**src/rtl/bit_serial_div.sv**
```systemverilog
// Multi-cycle signed divider: one restoring-division quotient bit per clock on operand magnitudes.
// Optional macro DIV_ERROR_FLAGS_EN adds an `error` output flagging divide-by-zero and overflow.
module bit_serial_div #(
   parameter int WIDTH = 8
) (
   input  logic                    clk,
   input  logic                    rst,
   input  logic signed [WIDTH-1:0] in_n,
   input  logic signed [WIDTH-1:0] in_d,
   input  logic                    start,
   output logic signed [WIDTH-1:0] quotient,
   output logic signed [WIDTH-1:0] remainder,
   output logic                    finished
`ifdef DIV_ERROR_FLAGS_EN
   ,
   output logic                    error
`endif
);

   localparam int CNT_W = $clog2(WIDTH);
   localparam logic [CNT_W-1:0] CNT_LAST = CNT_W'(WIDTH - 1);
   localparam logic [CNT_W-1:0] CNT_ONE  = CNT_W'(1);
   localparam logic [WIDTH-1:0] ONE      = WIDTH'(1);
   localparam logic signed [WIDTH-1:0] MAX_V = {1'b0, {(WIDTH-1){1'b1}}};
   localparam logic signed [WIDTH-1:0] MIN_V = {1'b1, {(WIDTH-1){1'b0}}};
   localparam logic signed [WIDTH-1:0] NEG_ONE = {WIDTH{1'b1}};

   typedef enum logic [1:0] {IDLE, RUN, FIX} state_t;

   state_t                  state;
   logic [CNT_W-1:0]        cnt;
   logic [WIDTH-1:0]        qmag;
   logic [WIDTH-1:0]        dmag;
   logic [WIDTH-1:0]        prem;
   logic signed [WIDTH-1:0] n_orig;
   logic                    sign_q;
   logic                    sign_r;
   logic                    dz;
   logic                    ov;
   logic [WIDTH:0]          prem_sh;
   logic [WIDTH:0]          trial;

   // |MIN| wraps to the same bit pattern, which is the correct unsigned magnitude.
   function automatic logic [WIDTH-1:0] abs_mag(input logic signed [WIDTH-1:0] v);
      logic [WIDTH-1:0] u;
      u = v;
      return v[WIDTH-1] ? (~u + ONE) : u;
   endfunction

   function automatic logic signed [WIDTH-1:0] apply_sign(input logic [WIDTH-1:0] mag,
                                                          input logic neg);
      return neg ? signed'(~mag + ONE) : signed'(mag);
   endfunction

   function automatic logic signed [WIDTH-1:0] fix_quotient(input logic [WIDTH-1:0] qm,
                                                            input logic neg,
                                                            input logic is_dz,
                                                            input logic is_ov,
                                                            input logic signed [WIDTH-1:0] n);
      if (is_dz)
         return n[WIDTH-1] ? MIN_V : MAX_V;
      else if (is_ov)
         return MAX_V;
      else
         return apply_sign(qm, neg);
   endfunction

   function automatic logic signed [WIDTH-1:0] fix_remainder(input logic [WIDTH-1:0] rm,
                                                             input logic neg,
                                                             input logic is_dz,
                                                             input logic is_ov,
                                                             input logic signed [WIDTH-1:0] n);
      if (is_dz)
         return n;
      else if (is_ov)
         return '0;
      else
         return apply_sign(rm, neg);
   endfunction

   // The shifted partial remainder needs WIDTH+1 bits; the kept value always fits WIDTH.
   always_comb begin
      prem_sh = {prem, qmag[WIDTH-1]};
      trial   = prem_sh - {1'b0, dmag};
   end

   always_ff @(posedge clk) begin
      if (rst) begin
         state     <= IDLE;
         cnt       <= '0;
         quotient  <= '0;
         remainder <= '0;
         finished  <= 1'b1;
`ifdef DIV_ERROR_FLAGS_EN
         error     <= 1'b0;
`endif
      end else begin
         case (state)
            IDLE: begin
               if (start) begin
                  qmag     <= abs_mag(in_n);
                  dmag     <= abs_mag(in_d);
                  n_orig   <= in_n;
                  sign_q   <= in_n[WIDTH-1] ^ in_d[WIDTH-1];
                  sign_r   <= in_n[WIDTH-1];
                  dz       <= (in_d == '0);
                  ov       <= (in_n == MIN_V) && (in_d == NEG_ONE);
                  prem     <= '0;
                  cnt      <= '0;
                  finished <= 1'b0;
                  state    <= RUN;
               end
            end
            RUN: begin
               if (!trial[WIDTH]) begin
                  prem <= trial[WIDTH-1:0];
                  qmag <= {qmag[WIDTH-2:0], 1'b1};
               end else begin
                  prem <= prem_sh[WIDTH-1:0];
                  qmag <= {qmag[WIDTH-2:0], 1'b0};
               end
               cnt <= cnt + CNT_ONE;
               if (cnt == CNT_LAST)
                  state <= FIX;
            end
            FIX: begin
               quotient  <= fix_quotient(qmag, sign_q, dz, ov, n_orig);
               remainder <= fix_remainder(prem, sign_r, dz, ov, n_orig);
`ifdef DIV_ERROR_FLAGS_EN
               error     <= dz | ov;
`endif
               finished  <= 1'b1;
               state     <= IDLE;
            end
            default: begin
               finished <= 1'b1;
               state    <= IDLE;
            end
         endcase
      end
   end

endmodule

```
**config.mk**
```make
export PLATFORM = asap7
export DESIGN_NAME = bit_serial_div
export DESIGN_NICKNAME = d
export VERILOG_FILES = /design/src/rtl/bit_serial_div.sv
export SDC_FILE = /design/constraint.sdc
export NUM_CORES = 1
export LEC_CHECK = 0
export ABC_CLOCK_PERIOD_IN_PS = 408
export BUFFER_PORTS_ARGS = -buffer_cell BUFx2_ASAP7_75t_R
export CAP_MARGIN = 25
export CORE_AREA = 0.5 0.5 9.8 10
export CORNER = TC
export CTS_CLUSTER_DIAMETER = 20
export DETAILED_ROUTE_END_ITERATION = 10
export DIE_AREA = 0 0 10.3 10.5
export HOLD_SLACK_MARGIN = 15.0
export PLACE_DENSITY = 0.88
export SKIP_LAST_GASP = 1
export SLEW_MARGIN = 10
export SYNTH_ARGS = -nofsm -noshare
export SYNTH_HDL_FRONTEND = slang
export SYNTH_SLANG_ARGS = --single-unit
```
**constraint.sdc**
```tcl
# times in ps, capacitances in fF
create_clock -name clk -period 408 [get_ports clk]
set_input_delay 40.8 -clock clk [delete_from_list [all_inputs] [get_ports clk]]
set_output_delay 40.8 -clock clk [all_outputs]
set_load 3 [all_outputs]
```
# Word level (Yosys, flattened, before mapping)
# Index checks and enable logic that the tools add are counted.
[word_totals]
register_bits = 58
in_bits = 19
out_inout_bits = 17
word_cells = 65
[classes]
add_sub_neg = 6
n_eq_ne = 7
mux = 22
bitwise_logic = 7
n_reduce_logical = 9
[op_table]
columns = ["operator", "n"]
rows = [
  ["$mux 8", 11],
  ["$add 8x1->8 const B", 4],
  ["$not 8->8", 4],
  ["$pmux 8 s2", 2],
  ["$sub 9x8->9", 1],
  ["$eq 8x1->1 const B", 1],
  ["$eq 8x8->1 const B", 1],
  ["$logic_not 8->1", 1],
  ["$mux 7", 1],
  ["$pmux 3 s2", 1],
  ["$reduce_and 2->1", 3],
  ["$reduce_and 3->1", 2],
  ["$mux 2", 2],
  ["$ne 2x2->1 const B", 2],
  ["$pmux 2 s2", 1],
  ["$add 3x1->3 const B", 1],
  ["$eq 3x3->1 const B", 1],
  ["$mux 3", 1],
  ["$eq 2x1->1 const B", 1],
  ["$eq 2x2->1 const B", 1],
  ["$logic_not 2->1", 1],
  ["$mux 1", 2],
  ["$not 1->1", 2],
  ["$pmux 1 s2", 1],
  ["3 further kinds", 3],
]

# Logic depth before layout (Yosys ltp)
# Gate-level depths: netlist (run 1).
[logic_depth]
ltp_word = 5
depth_mapped = 10
depth_no_buf = 9

# Worst setup path before layout (run 1)
# OpenSTA, ideal clock, no wires.
[synth_timing]
kind = "register to register"
from = "register dmag[0]"
to = "register qmag[0]"
setup_time_ps = 21.2
t_arrival_ps = 337.6
t_required_ps = 386.8
setup_slack_ps = 49.3
path_stages_with_launch = 11
path_buffers = 1
synth_period_minus_slack_ps = 358.7
cell_sequence = "DFFHQNx1 INVx1 AND2x2 FAx1 MAJx2 MAJx2 AO221x1 XNOR2x1 BUFx6f OA211x2 AOI21x1"
[synth_between]
elab_chain_len = 3
[synth_lines]
columns = ["element", "line_no", "source"]
rows = [
  ["start: declaration", "33", "logic [WIDTH-1:0] dmag;"],
  ["start signal: assignment", "102", "dmag <= abs_mag(in_d);"],
  ["$sub 9x8->9", "84", "trial = prem_sh - {1'b0, dmag};"],
  ["$mux 1", "115", "if (!trial[WIDTH]) begin"],
  ["$pmux 8 s2", "98", "case (state)"],
  ["end signal: assignment", "101", "qmag <= abs_mag(in_n);"],
  ["end signal: assignment", "117", "qmag <= {qmag[WIDTH-2:0], 1'b1};"],
  ["end signal: assignment", "120", "qmag <= {qmag[WIDTH-2:0], 1'b0};"],
  ["end: declaration", "32", "logic [WIDTH-1:0] qmag;"],
]
# Every way passes these cells.
# A chain may end at the register's enable or synchronous reset.

# Worst setup path after layout (run 1)
[layout_timing]
from = "register dmag[0]"
to = "register prem[6]"
[layout_between]
elab_chain_len = 3
[layout_lines]
columns = ["element", "line_no", "source"]
rows = [
  ["$sub 9x8->9", "84", ""],
  ["$mux 8", "115", ""],
  ["$pmux 8 s2", "98", ""],
  ["end signal: assignment", "116", "prem <= trial[WIDTH-1:0];"],
  ["end signal: assignment", "119", "prem <= prem_sh[WIDTH-1:0];"],
  ["end: declaration", "34", "logic [WIDTH-1:0] prem;"],
]
# Every way passes these cells.

==> out/qor.yml, run 1 <==
internal_power_mw: 0.370
worstPathArrival_ps: 439
grt_pass1_wl_um: 1410
cts_resized: 0
worst_hold_path_type: "primary input to flop"
io_pins: 36
cp-end-kind: "flop"
hold_viol: 0
worstSetupStartpointType: "flop"
clk_pin_slew_worst_paths_ps: 27
synth_ff_type: "DFFHQNx1"
grt_busiest_layer: "M2"
grt.m4_usage: 0.0265
syn_area_sq_um: 49.9
synth.distinct_cells: 31
vias: 3561
cp_max_fo: 11
skew_ps: 5.12
grt_max_degree: 22
ctsLongestPathBuffers: 2
drcViolationCount: 0
hold_slack_ps: 19.3
cpPeakStageDelay_ps: 71
ys_top_cells_by_area: "DFFHQNx1 (33%), XNOR2x2 (8.0%), AO21x1 (5.4%)"
crit_type: "flop to flop"
syn2layout_area_growth_pct: 11.9
yosysTopAreaCell: "DFFHQNx1"
dieArea_sq_um: 108
fin_cells: 513
tightest_slew_ps: 128
synth_seq_area_share: 0.333
p_comb_frac: 0.345
ys_seq_elements: 57
io_buffers: 35
die_h_um: 10.5
routed_wl_um: 843
initial_core_util: 0.572
root_buffer: "BUFx2"
routed_via_density: 6.94
cpLargestDelayFamily: "adder cells"
cp_num_buf_inv: 2
preCtsSetupSlack_ps: 30.0
setup_tns_ps: 0
use_m3: 0.192
synth_comb_area_leader: "compound AO/OA/AOI/OAI gates"
timing.fmax_ghz: 2.61
setup_viol: 0
rows: 35
worstPathRequired_ps: 464
p_per_area_nw_per_um2: 9820
drt_iter0_drc: 110
globalRoute.totalOverflow: 0
wire_per_inst_um: 1.64
syn_nets: 414
yosysWarnings: 1
synth_top_area_frac: 0.333
grt_usage: 0.0992
post-cts-setup-buffers: 0
final_max_slew_viol_count: 0
cts_tree: "built"
final_nets: 458
numCtsBuffers: 9
synth-simple-area-share: 0.182
total_power_mw: 0.548
syn_inst: 394
antennaDiodeCount: 0
seq_power_share: 0.426
htreeDepth: 3
cts_sinks: 57
layout_setup_ws_ps: 25.0
m2_usage: 0.237
timing.critical_path.mode_cell: "MAJx2"
cp_slowest_cell: "DFFHQNx1"
synthAdderAreaFrac: 0.0146
postRouteAntennaNets: 0
synth_xor_area_frac: 0.103
drt_first_pass_iters: 4
coreArea_sq_um: 87.3
synth_compound_area_frac: 0.289
clk_latency_ps: 61
synth-async-reset-ratio: 0
leakagePower_nw: 49.8
hpwl_um: 635
dp_cells: 481
switching_share: 0.325
cp_cell_sequence: "INVx1, AND2x2, FAx1, MAJx2, MAJx2, AO221x1, XNOR2x1, BUFx3, OR3x1, AO32x1"
ir_drop_mv: 2.44
p_sw_mw: 0.178
die_w_um: 10.3
gp_congestion: 0.541
rrSetupSlack_ps: 25
rsz0062_at_grt: "no"
status: "finished, final reports clean"
period_minus_slack_ps: 383
grt_pass1_vias: 3196
clkPwrFrac: 0.229
drv_cap: 0
avgSynthCellArea_sq_um: 0.127
post-route-period-util: 0.939
maxSlewHeadroom: 0.601
drive_above_1_share: 0.397
-- per-stage QoR --
stage | area (sq um) | util
2_1_floorplan | 49.9 | -
3_3_place_gp | 53.0 | 0.608
3_5_place_dp | 53.0 | 0.608
4_1_cts | 55.6 | 0.638
5_1_grt | 55.9 | 0.640
6_report | 55.9 | 0.640
-- area by class of cell --
type	instances	area (sq um)
Inverter	48	2.16
Fill cell	430	31.4
Multi-Input combinational cell	268	29.4
Sequential cell	57	16.6
Timing Repair Buffer	54	3.98
Tap cell	70	2.04
Clock buffer	16	1.65
-- synth_stat cells, types with 6 or more instances --
library cell  instances
AND3x1               12
OR2x2                 6
AOI21x1              12
OR3x1                17
OAI21x1              19
INVx1                45
NOR2x1               21
OA21x2               24
AO221x1              10
XNOR2x2              25
AND2x2               16
OA211x2              18
BUFx2                18
AO21x1               31
NAND2x1              21
AO32x1                7
DFFHQNx1             57
-- worst paths after layout --
path                     start                     to  cells past startpoint
min reg2reg       ov$_DFFE_PP_           ov$_DFFE_PP_                      1
max          dmag[0]$_DFFE_PP_  prem[6]$_SDFFCE_PN0P_                     10
min                    in_d[1]      dmag[1]$_DFFE_PP_                      4
max reg2reg  dmag[0]$_DFFE_PP_  prem[6]$_SDFFCE_PN0P_                     10
-- power by group through the flow --
stage / registers (mW) / logic, mW / clock network (mW)
3_3_place_gp: 0.239 / 0.182 / 0
5_1_grt: 0.236 / 0.197 / 0.132
3_5_place_dp: 0.241 / 0.186 / 0
6_report: 0.234 / 0.189 / 0.126
2_1_floorplan: 0.230 / 0.179 / 0
4_1_cts: 0.233 / 0.188 / 0.126
-- routing by layer --
layer  up-vias  wire length [um]
M7           -                 0
M6           0                 0
M5           2                16
M4          25                62
M3         167               413
M2        1926               349
M1        1441                 -
-- sequential cells by signal (all words and copies together), names as in the netlist --
name / cells
cnt: 3
dz: 1
ov: 1
n_orig: 8
dmag: 8
prem: 8
sign_q: 1
state: 2
qmag: 8
finished: 1
remainder: 8
quotient: 8
-- cell usage in the layout, fill, tap and decap left out, types with 4 or more instances in the layout --
cell type,instances
OR2x2,6
AOI21x1,12
AND3x1,12
OR3x1,17
OA21x2,24
AO221x1,10
AO32x1,7
OAI21x1,19
BUFx2,62
OA211x2,18
XOR2x2,5
MAJx2,4
XNOR2x2,25
DFFHQNx1,57
INVx1,45
NOR2x1,21
NAND2x1,21
AO21x1,31
AND2x2,16
-- worst register-to-register path: stages (launching register included) --
cell and delay (ps):
DFFHQNx1 71, INVx1 19, AND2x2 24, FAx1 24, MAJx2 37, MAJx2 31
AO221x1 34, XNOR2x1 36, BUFx3 39, OR3x1 34, AO32x1 30
-- timing repair --
| action | in CTS | in global routing |
|---|---|---|
| endpoints found under the setup margin | 0 | 0 |
| hold endpoints to repair | 19 | 3 |
| hold buffers | 13 | 3 |
-- logic make-up after synthesis --
logic type / after synthesis
buffers and inverters: 69
adders and majority gates: 5
DFF: 57
xor gates and xnor gates: 32
AOI/OAI and AO/OA: 129
and+or+nand+nor: 102
Power figures use the tool's default switching activity.
==> inputs of run 2 (changes only) <==
BUFFER_PORTS_ARGS = not set   (was -buffer_cell BUFx2_ASAP7_75t_R)
CORE_AREA = 0.5 0.5 9.6 9.8   (was 0.5 0.5 9.8 10)
DIE_AREA = 0 0 10.1 10.3   (was 0 0 10.3 10.5)
DONT_BUFFER_PORTS = 1   (was not set)
PLACE_DENSITY = 0.87   (was 0.88)
==> run 2 against run 1 <==
  * Maximum frequency up 0.88%
  * Largest power group unchanged
  * Routed wire length up 5.2%
  * Global-route usage up 0.68 points
  * Critical path depth down 1
  * Clock-buffer cell count down 2
  * Non-clock buffer count down 5
==> out/qor.yml, run 2 (same netlist as run 1, synthesis figures left out) <==
vias: 3657
place_area_sq_um: 50.3
rows: 34
period_minus_slack_ps: 380
gp_congestion: 0.539
ctsLongestPathBuffers: 2
p_comb_frac: 0.337
drt_first_pass_iters: 4
status: "finished, final reports clean"
post-cts-setup-buffers: 0
final_common_cell: "DFFHQNx1"
cts_sinks: 57
timing.fmax_ghz: 2.63
post-route-period-util: 0.931
initial_core_util: 0.603
worstPathRequired_ps: 454
die_w_um: 10.1
cts_tree: "built"
p_per_area_nw_per_um2: 10100
internal_power_mw: 0.383
design_area_sq_um: 55.6
layout_setup_ws_ps: 28.3
io_pins: 36
mostFrequentLayoutCells: "DFFHQNx1 (57), BUFx2 (56), INVx1 (45)"
skew_ps: 6.19
drcViolationCount: 0
cp-end-kind: "flop"
setup_tns_ps: 0
drt_iter0_drc: 115
globalRoute.totalOverflow: 0
drive_above_1_share: 0.393
final_nets: 453
preCtsSetupSlack_ps: 19.5
worst_hold_path_type: "primary input to flop"
ir_drop_mv: 2.43
clkPwrFrac: 0.250
switching_share: 0.320
htreeDepth: 3
wire_per_inst_um: 1.75
clk_pin_slew_worst_paths_ps: 33
grt_max_degree: 27
rrSetupSlack_ps: 28
cp_max_fo: 17
rsz0062_at_grt: "no"
hold_viol: 0
root_buffer: "BUFx2"
worstPathArrival_ps: 426
antennaDiodeCount: 0
grt_usage: 0.106
postRouteAntennaNets: 0
p_sw_mw: 0.180
clk_latency_ps: 63
utilization: 0.672
maxSlewHeadroom: 0.601
io_buffers: 0
crit_type: "flop to flop"
numCtsBuffers: 9
syn2layout_area_growth_pct: 11.4
routed_via_density: 7.23
final_max_slew_viol_count: 0
setup_viol: 0
hpwl_um: 623
leakagePower_nw: 49.1
worstSetupStartpointType: "flop"
routed_wl_um: 887
dieArea_sq_um: 104
coreArea_sq_um: 82.8
grt_pass1_vias: 3240
seq_power_share: 0.414
drv_cap: 0
grt_pass1_wl_um: 1420
tightest_slew_ps: 128
die_h_um: 10.3
-- run 2: cell types whose count changed in the layout (fill, tap and decap cells not counted), sizes merged --
cell	previous run	this run
BUF	70	63
INV	48	50
-- run 2: worst paths after layout --
kind / startpoint / end / cells after the start
max: dmag[0]$_DFFE_PP_ / qmag[0]$_DFFE_PP_ / 9
min: start / finished$_SDFFE_PP1P_ / 4
min reg2reg: ov$_DFFE_PP_ / ov$_DFFE_PP_ / 1
max reg2reg: dmag[0]$_DFFE_PP_ / qmag[0]$_DFFE_PP_ / 9
-- run 2: layout make-up --
| type | instances | area (sq um) |
|---|---|---|
| Clock buffer | 14 | 1.74 |
| Inverter | 48 | 2.16 |
| Timing Repair Buffer | 49 | 3.60 |
| Clock inverter | 2 | 0.146 |
| Fill cell | 377 | 27.1 |
| Tap cell | 68 | 1.98 |
| Multi-Input combinational cell | 268 | 29.4 |
| Sequential cell | 57 | 16.6 |
-- run 2: timing repair --
| action | in CTS | in global routing |
|---|---|---|
| endpoints found under the setup margin | 0 | 1 |
| hold buffers | 43 | 4 |
| gates resized for setup | 0 | 1 |
| endpoints found under the hold margin | 33 | 5 |
-- run 2: stage by stage --
stage	cells	power, mW	hold WS [ps]
2_1_floorplan	394	0.409	49.0
3_3_place_gp	443	0.412	39.3
3_5_place_dp	443	0.416	39.7
4_1_cts	502	0.561	15.4
5_1_grt	506	0.578	15.7
6_report	506	0.564	19.6
-- run 2: power groups by stage --
| stage | registers (mW) | clock network (mW) | logic (mW) |
|---|---|---|---|
| 6_report | 0.233 | 0.141 | 0.190 |
| 5_1_grt | 0.235 | 0.146 | 0.197 |
| 4_1_cts | 0.233 | 0.141 | 0.187 |
| 3_5_place_dp | 0.240 | 0 | 0.176 |
| 3_3_place_gp | 0.239 | 0 | 0.172 |
| 2_1_floorplan | 0.230 | 0 | 0.179 |
-- run 2: per-layer routing --
metal,vias up,wire length [um],track usage
M4,24,106,0.0343
M2,1953,323,0.246
M5,2,21,0.0333
M1,1433,-,-
M3,245,433,0.206
M6,0,1,0
M7,-,0,0
-- run 2: critical path, stage by stage (launching register included) --
cell and delay [ps]:
DFFHQNx1 74, INVx1 18, AND2x2 26, FAx1 30, MAJx2 33, MAJx2 27, AO221x1 27, XNOR2x2 63
OA211x2 48, AOI21x1 13
==> inputs of run 3 (changes only) <==
CORE_AREA = 0.5 0.5 12.1 7.7   (was 0.5 0.5 9.6 9.8)
DIE_AREA = 0 0 12.6 8.2   (was 0 0 10.1 10.3)
PLACE_DENSITY = 0.89   (was 0.87)
==> run 3 against run 2 <==
  * Sequential power hardly changed
  * Global-route usage grew 1.4 points
  * Design area decreased by 1.7%
==> out/qor.yml, run 3 (same netlist as run 1, synthesis figures left out) <==
final_max_slew_viol_count: 0
root_buffer: "BUFx4"
cts_sinks: 57
cts_tree: "built"
total_power_mw: 0.571
grt_pass1_wl_um: 1550
seq_power_share: 0.409
postRouteAntennaNets: 0
endpoint: "prem[7]$_SDFFCE_PN0P_"
tightest_slew_ps: 136
die_w_um: 12.6
p_per_area_nw_per_um2: 10400
preCtsSetupSlack_ps: 40.3
timing.critical_path.mode_cell: "MAJx2"
r2r-start: "dmag[1]$_DFFE_PP_"
drv_cap: 0
ctsLongestPathBuffers: 2
drt_first_pass_iters: 4
setup_tns_ps: 0
startpoint: "dmag[1]$_DFFE_PP_"
drt_iter0_drc: 122
p_sw_mw: 0.180
cp_slowest_cell: "DFFHQNx1"
cpPeakStageDelay_ps: 67
reg2reg_depth: 9
layout_setup_ws_ps: 34.8
status: "finished, final reports clean"
cp_num_buf_inv: 2
routed_wl_um: 961
antennaDiodeCount: 0
drcViolationCount: 0
skew_ps: 3.86
cp-end-kind: "flop"
cp_max_fo: 9
io_buffers: 0
worstPathArrival_ps: 430
drive_above_1_share: 0.379
timing.fmax_ghz: 2.68
worstPathRequired_ps: 464
worst_hold_path_type: "primary input to flop"
clkPwrFrac: 0.252
period_minus_slack_ps: 373
rrSetupSlack_ps: 35
dieArea_sq_um: 103
coreArea_sq_um: 81.1
numCtsBuffers: 9
clk_pin_slew_worst_paths_ps: 19
hold_viol: 0
syn2layout_area_growth_pct: 9.55
vias: 3633
cpLargestDelayFamily: "adder cells"
io_pins: 36
cp.depth: 9
leakagePower_nw: 48.8
htreeDepth: 3
clk_latency_ps: 63
grt_max_degree: 27
worstSetupStartpointType: "flop"
gp_congestion: 0.568
hpwl_um: 676
maxSlewHeadroom: 0.576
final_nets: 446
final_common_cell: "DFFHQNx1"
post-cts-setup-buffers: 0
switching_share: 0.316
routed_via_density: 7.54
crit_type: "flop to flop"
internal_power_mw: 0.391
initial_core_util: 0.616
rsz0062_at_grt: "no"
p_comb_frac: 0.339
grt_pass1_vias: 3186
grt_usage: 0.120
fillerInstances: 363
post-route-period-util: 0.915
rows: 26
die_h_um: 8.20
cp_cell_sequence: "INVx1, FAx1, MAJx2, MAJx2, AO221x1, XNOR2x1, BUFx3, OR3x1, AO32x1"
mostFrequentLayoutCells: "DFFHQNx1 (57), INVx1 (45), BUFx2 (38)"
wire_per_inst_um: 1.99
hold_slack_ps: 16.6
design_area_sq_um: 54.7
ir_drop_mv: 2.65
setup_viol: 0
globalRoute.totalOverflow: 0
reg2reg_to: "prem[7]$_SDFFCE_PN0P_"
place_area_sq_um: 50.1
-- run 3: cell types whose count changed in the layout (fill, tap and decap cells not counted) --
cell	previous run	this run
BUFx24	1	0
XNOR2x1	1	2
BUFx3	2	4
XNOR2x2	26	25
BUFx2	56	38
INVx3	3	1
BUFx10	2	3
BUFx4f	2	3
BUFx4	0	9
-- run 3: area by class of cell --
cell class                 instances  area (sq um)  share of cell area
multi-input combinational        268          29.4               0.538
sequential                        57          16.6               0.304
timing repair buffer              42          3.12              0.0570
inverter                          48          2.16              0.0394
clock buffer                      15          1.88              0.0344
tap                               52          1.52              0.0277
-- run 3: repair_timing --
action | in CTS | in global routing
endpoints found under the setup margin | 0 | 0
endpoints found under the hold margin | 33 | 2
hold buffers | 36 | 2
gates resized for setup | 0 | 0
-- run 3: worst min-delay path by stage --
| stage | from | endpoint | depth (start not counted) |
|---|---|---|---|
| 2_1_floorplan | in_d[0] | dmag[0]$_DFFE_PP_ | 1 |
| 3_3_place_gp | rst | quotient[0]$_SDFFE_PP0P_ | 1 |
| 3_5_place_dp | rst | quotient[0]$_SDFFE_PP0P_ | 1 |
| 4_1_cts | rst | cnt[1]$_SDFFE_PP0P_ | 2 |
| 5_1_grt | in_n[6] | n_orig[6]$_DFFE_PP_ | 3 |
| 6_report | rst | cnt[1]$_SDFFE_PP0P_ | 2 |
-- run 3: power by group through the flow --
stage	registers, mW	logic (mW)	clock network, mW
global placement	0.239	0.178	0
CTS	0.233	0.192	0.144
detailed placement	0.239	0.181	0
global route	0.235	0.202	0.150
floorplan	0.230	0.179	0
finish	0.234	0.194	0.144
-- run 3: through the flow --
stage	cells	util
CTS	480	0.673
global route	482	0.674
floorplan	394	-
detailed placement	429	0.617
global placement	429	0.617
finish	482	0.674
-- run 3: layer usage --
metal | wire, um | global-route usage | part of all wire
M7 | 0 | 0 | 0
M6 | 0 | 0 | 0
M5 | 18 | 0.0290 | 0.019
M4 | 163 | 0.0662 | 0.17
M3 | 409 | 0.201 | 0.43
M2 | 369 | 0.292 | 0.38
-- run 3: worst reg2reg max path: cells and delay by family, from the launching register on --
family | cells | stage delay, ps
xor+xnor | 1 | 42
buf+inv | 2 | 67
fa+ha+maj | 3 | 96
compound gates | 2 | 64
flops | 1 | 67
simple gates | 1 | 33
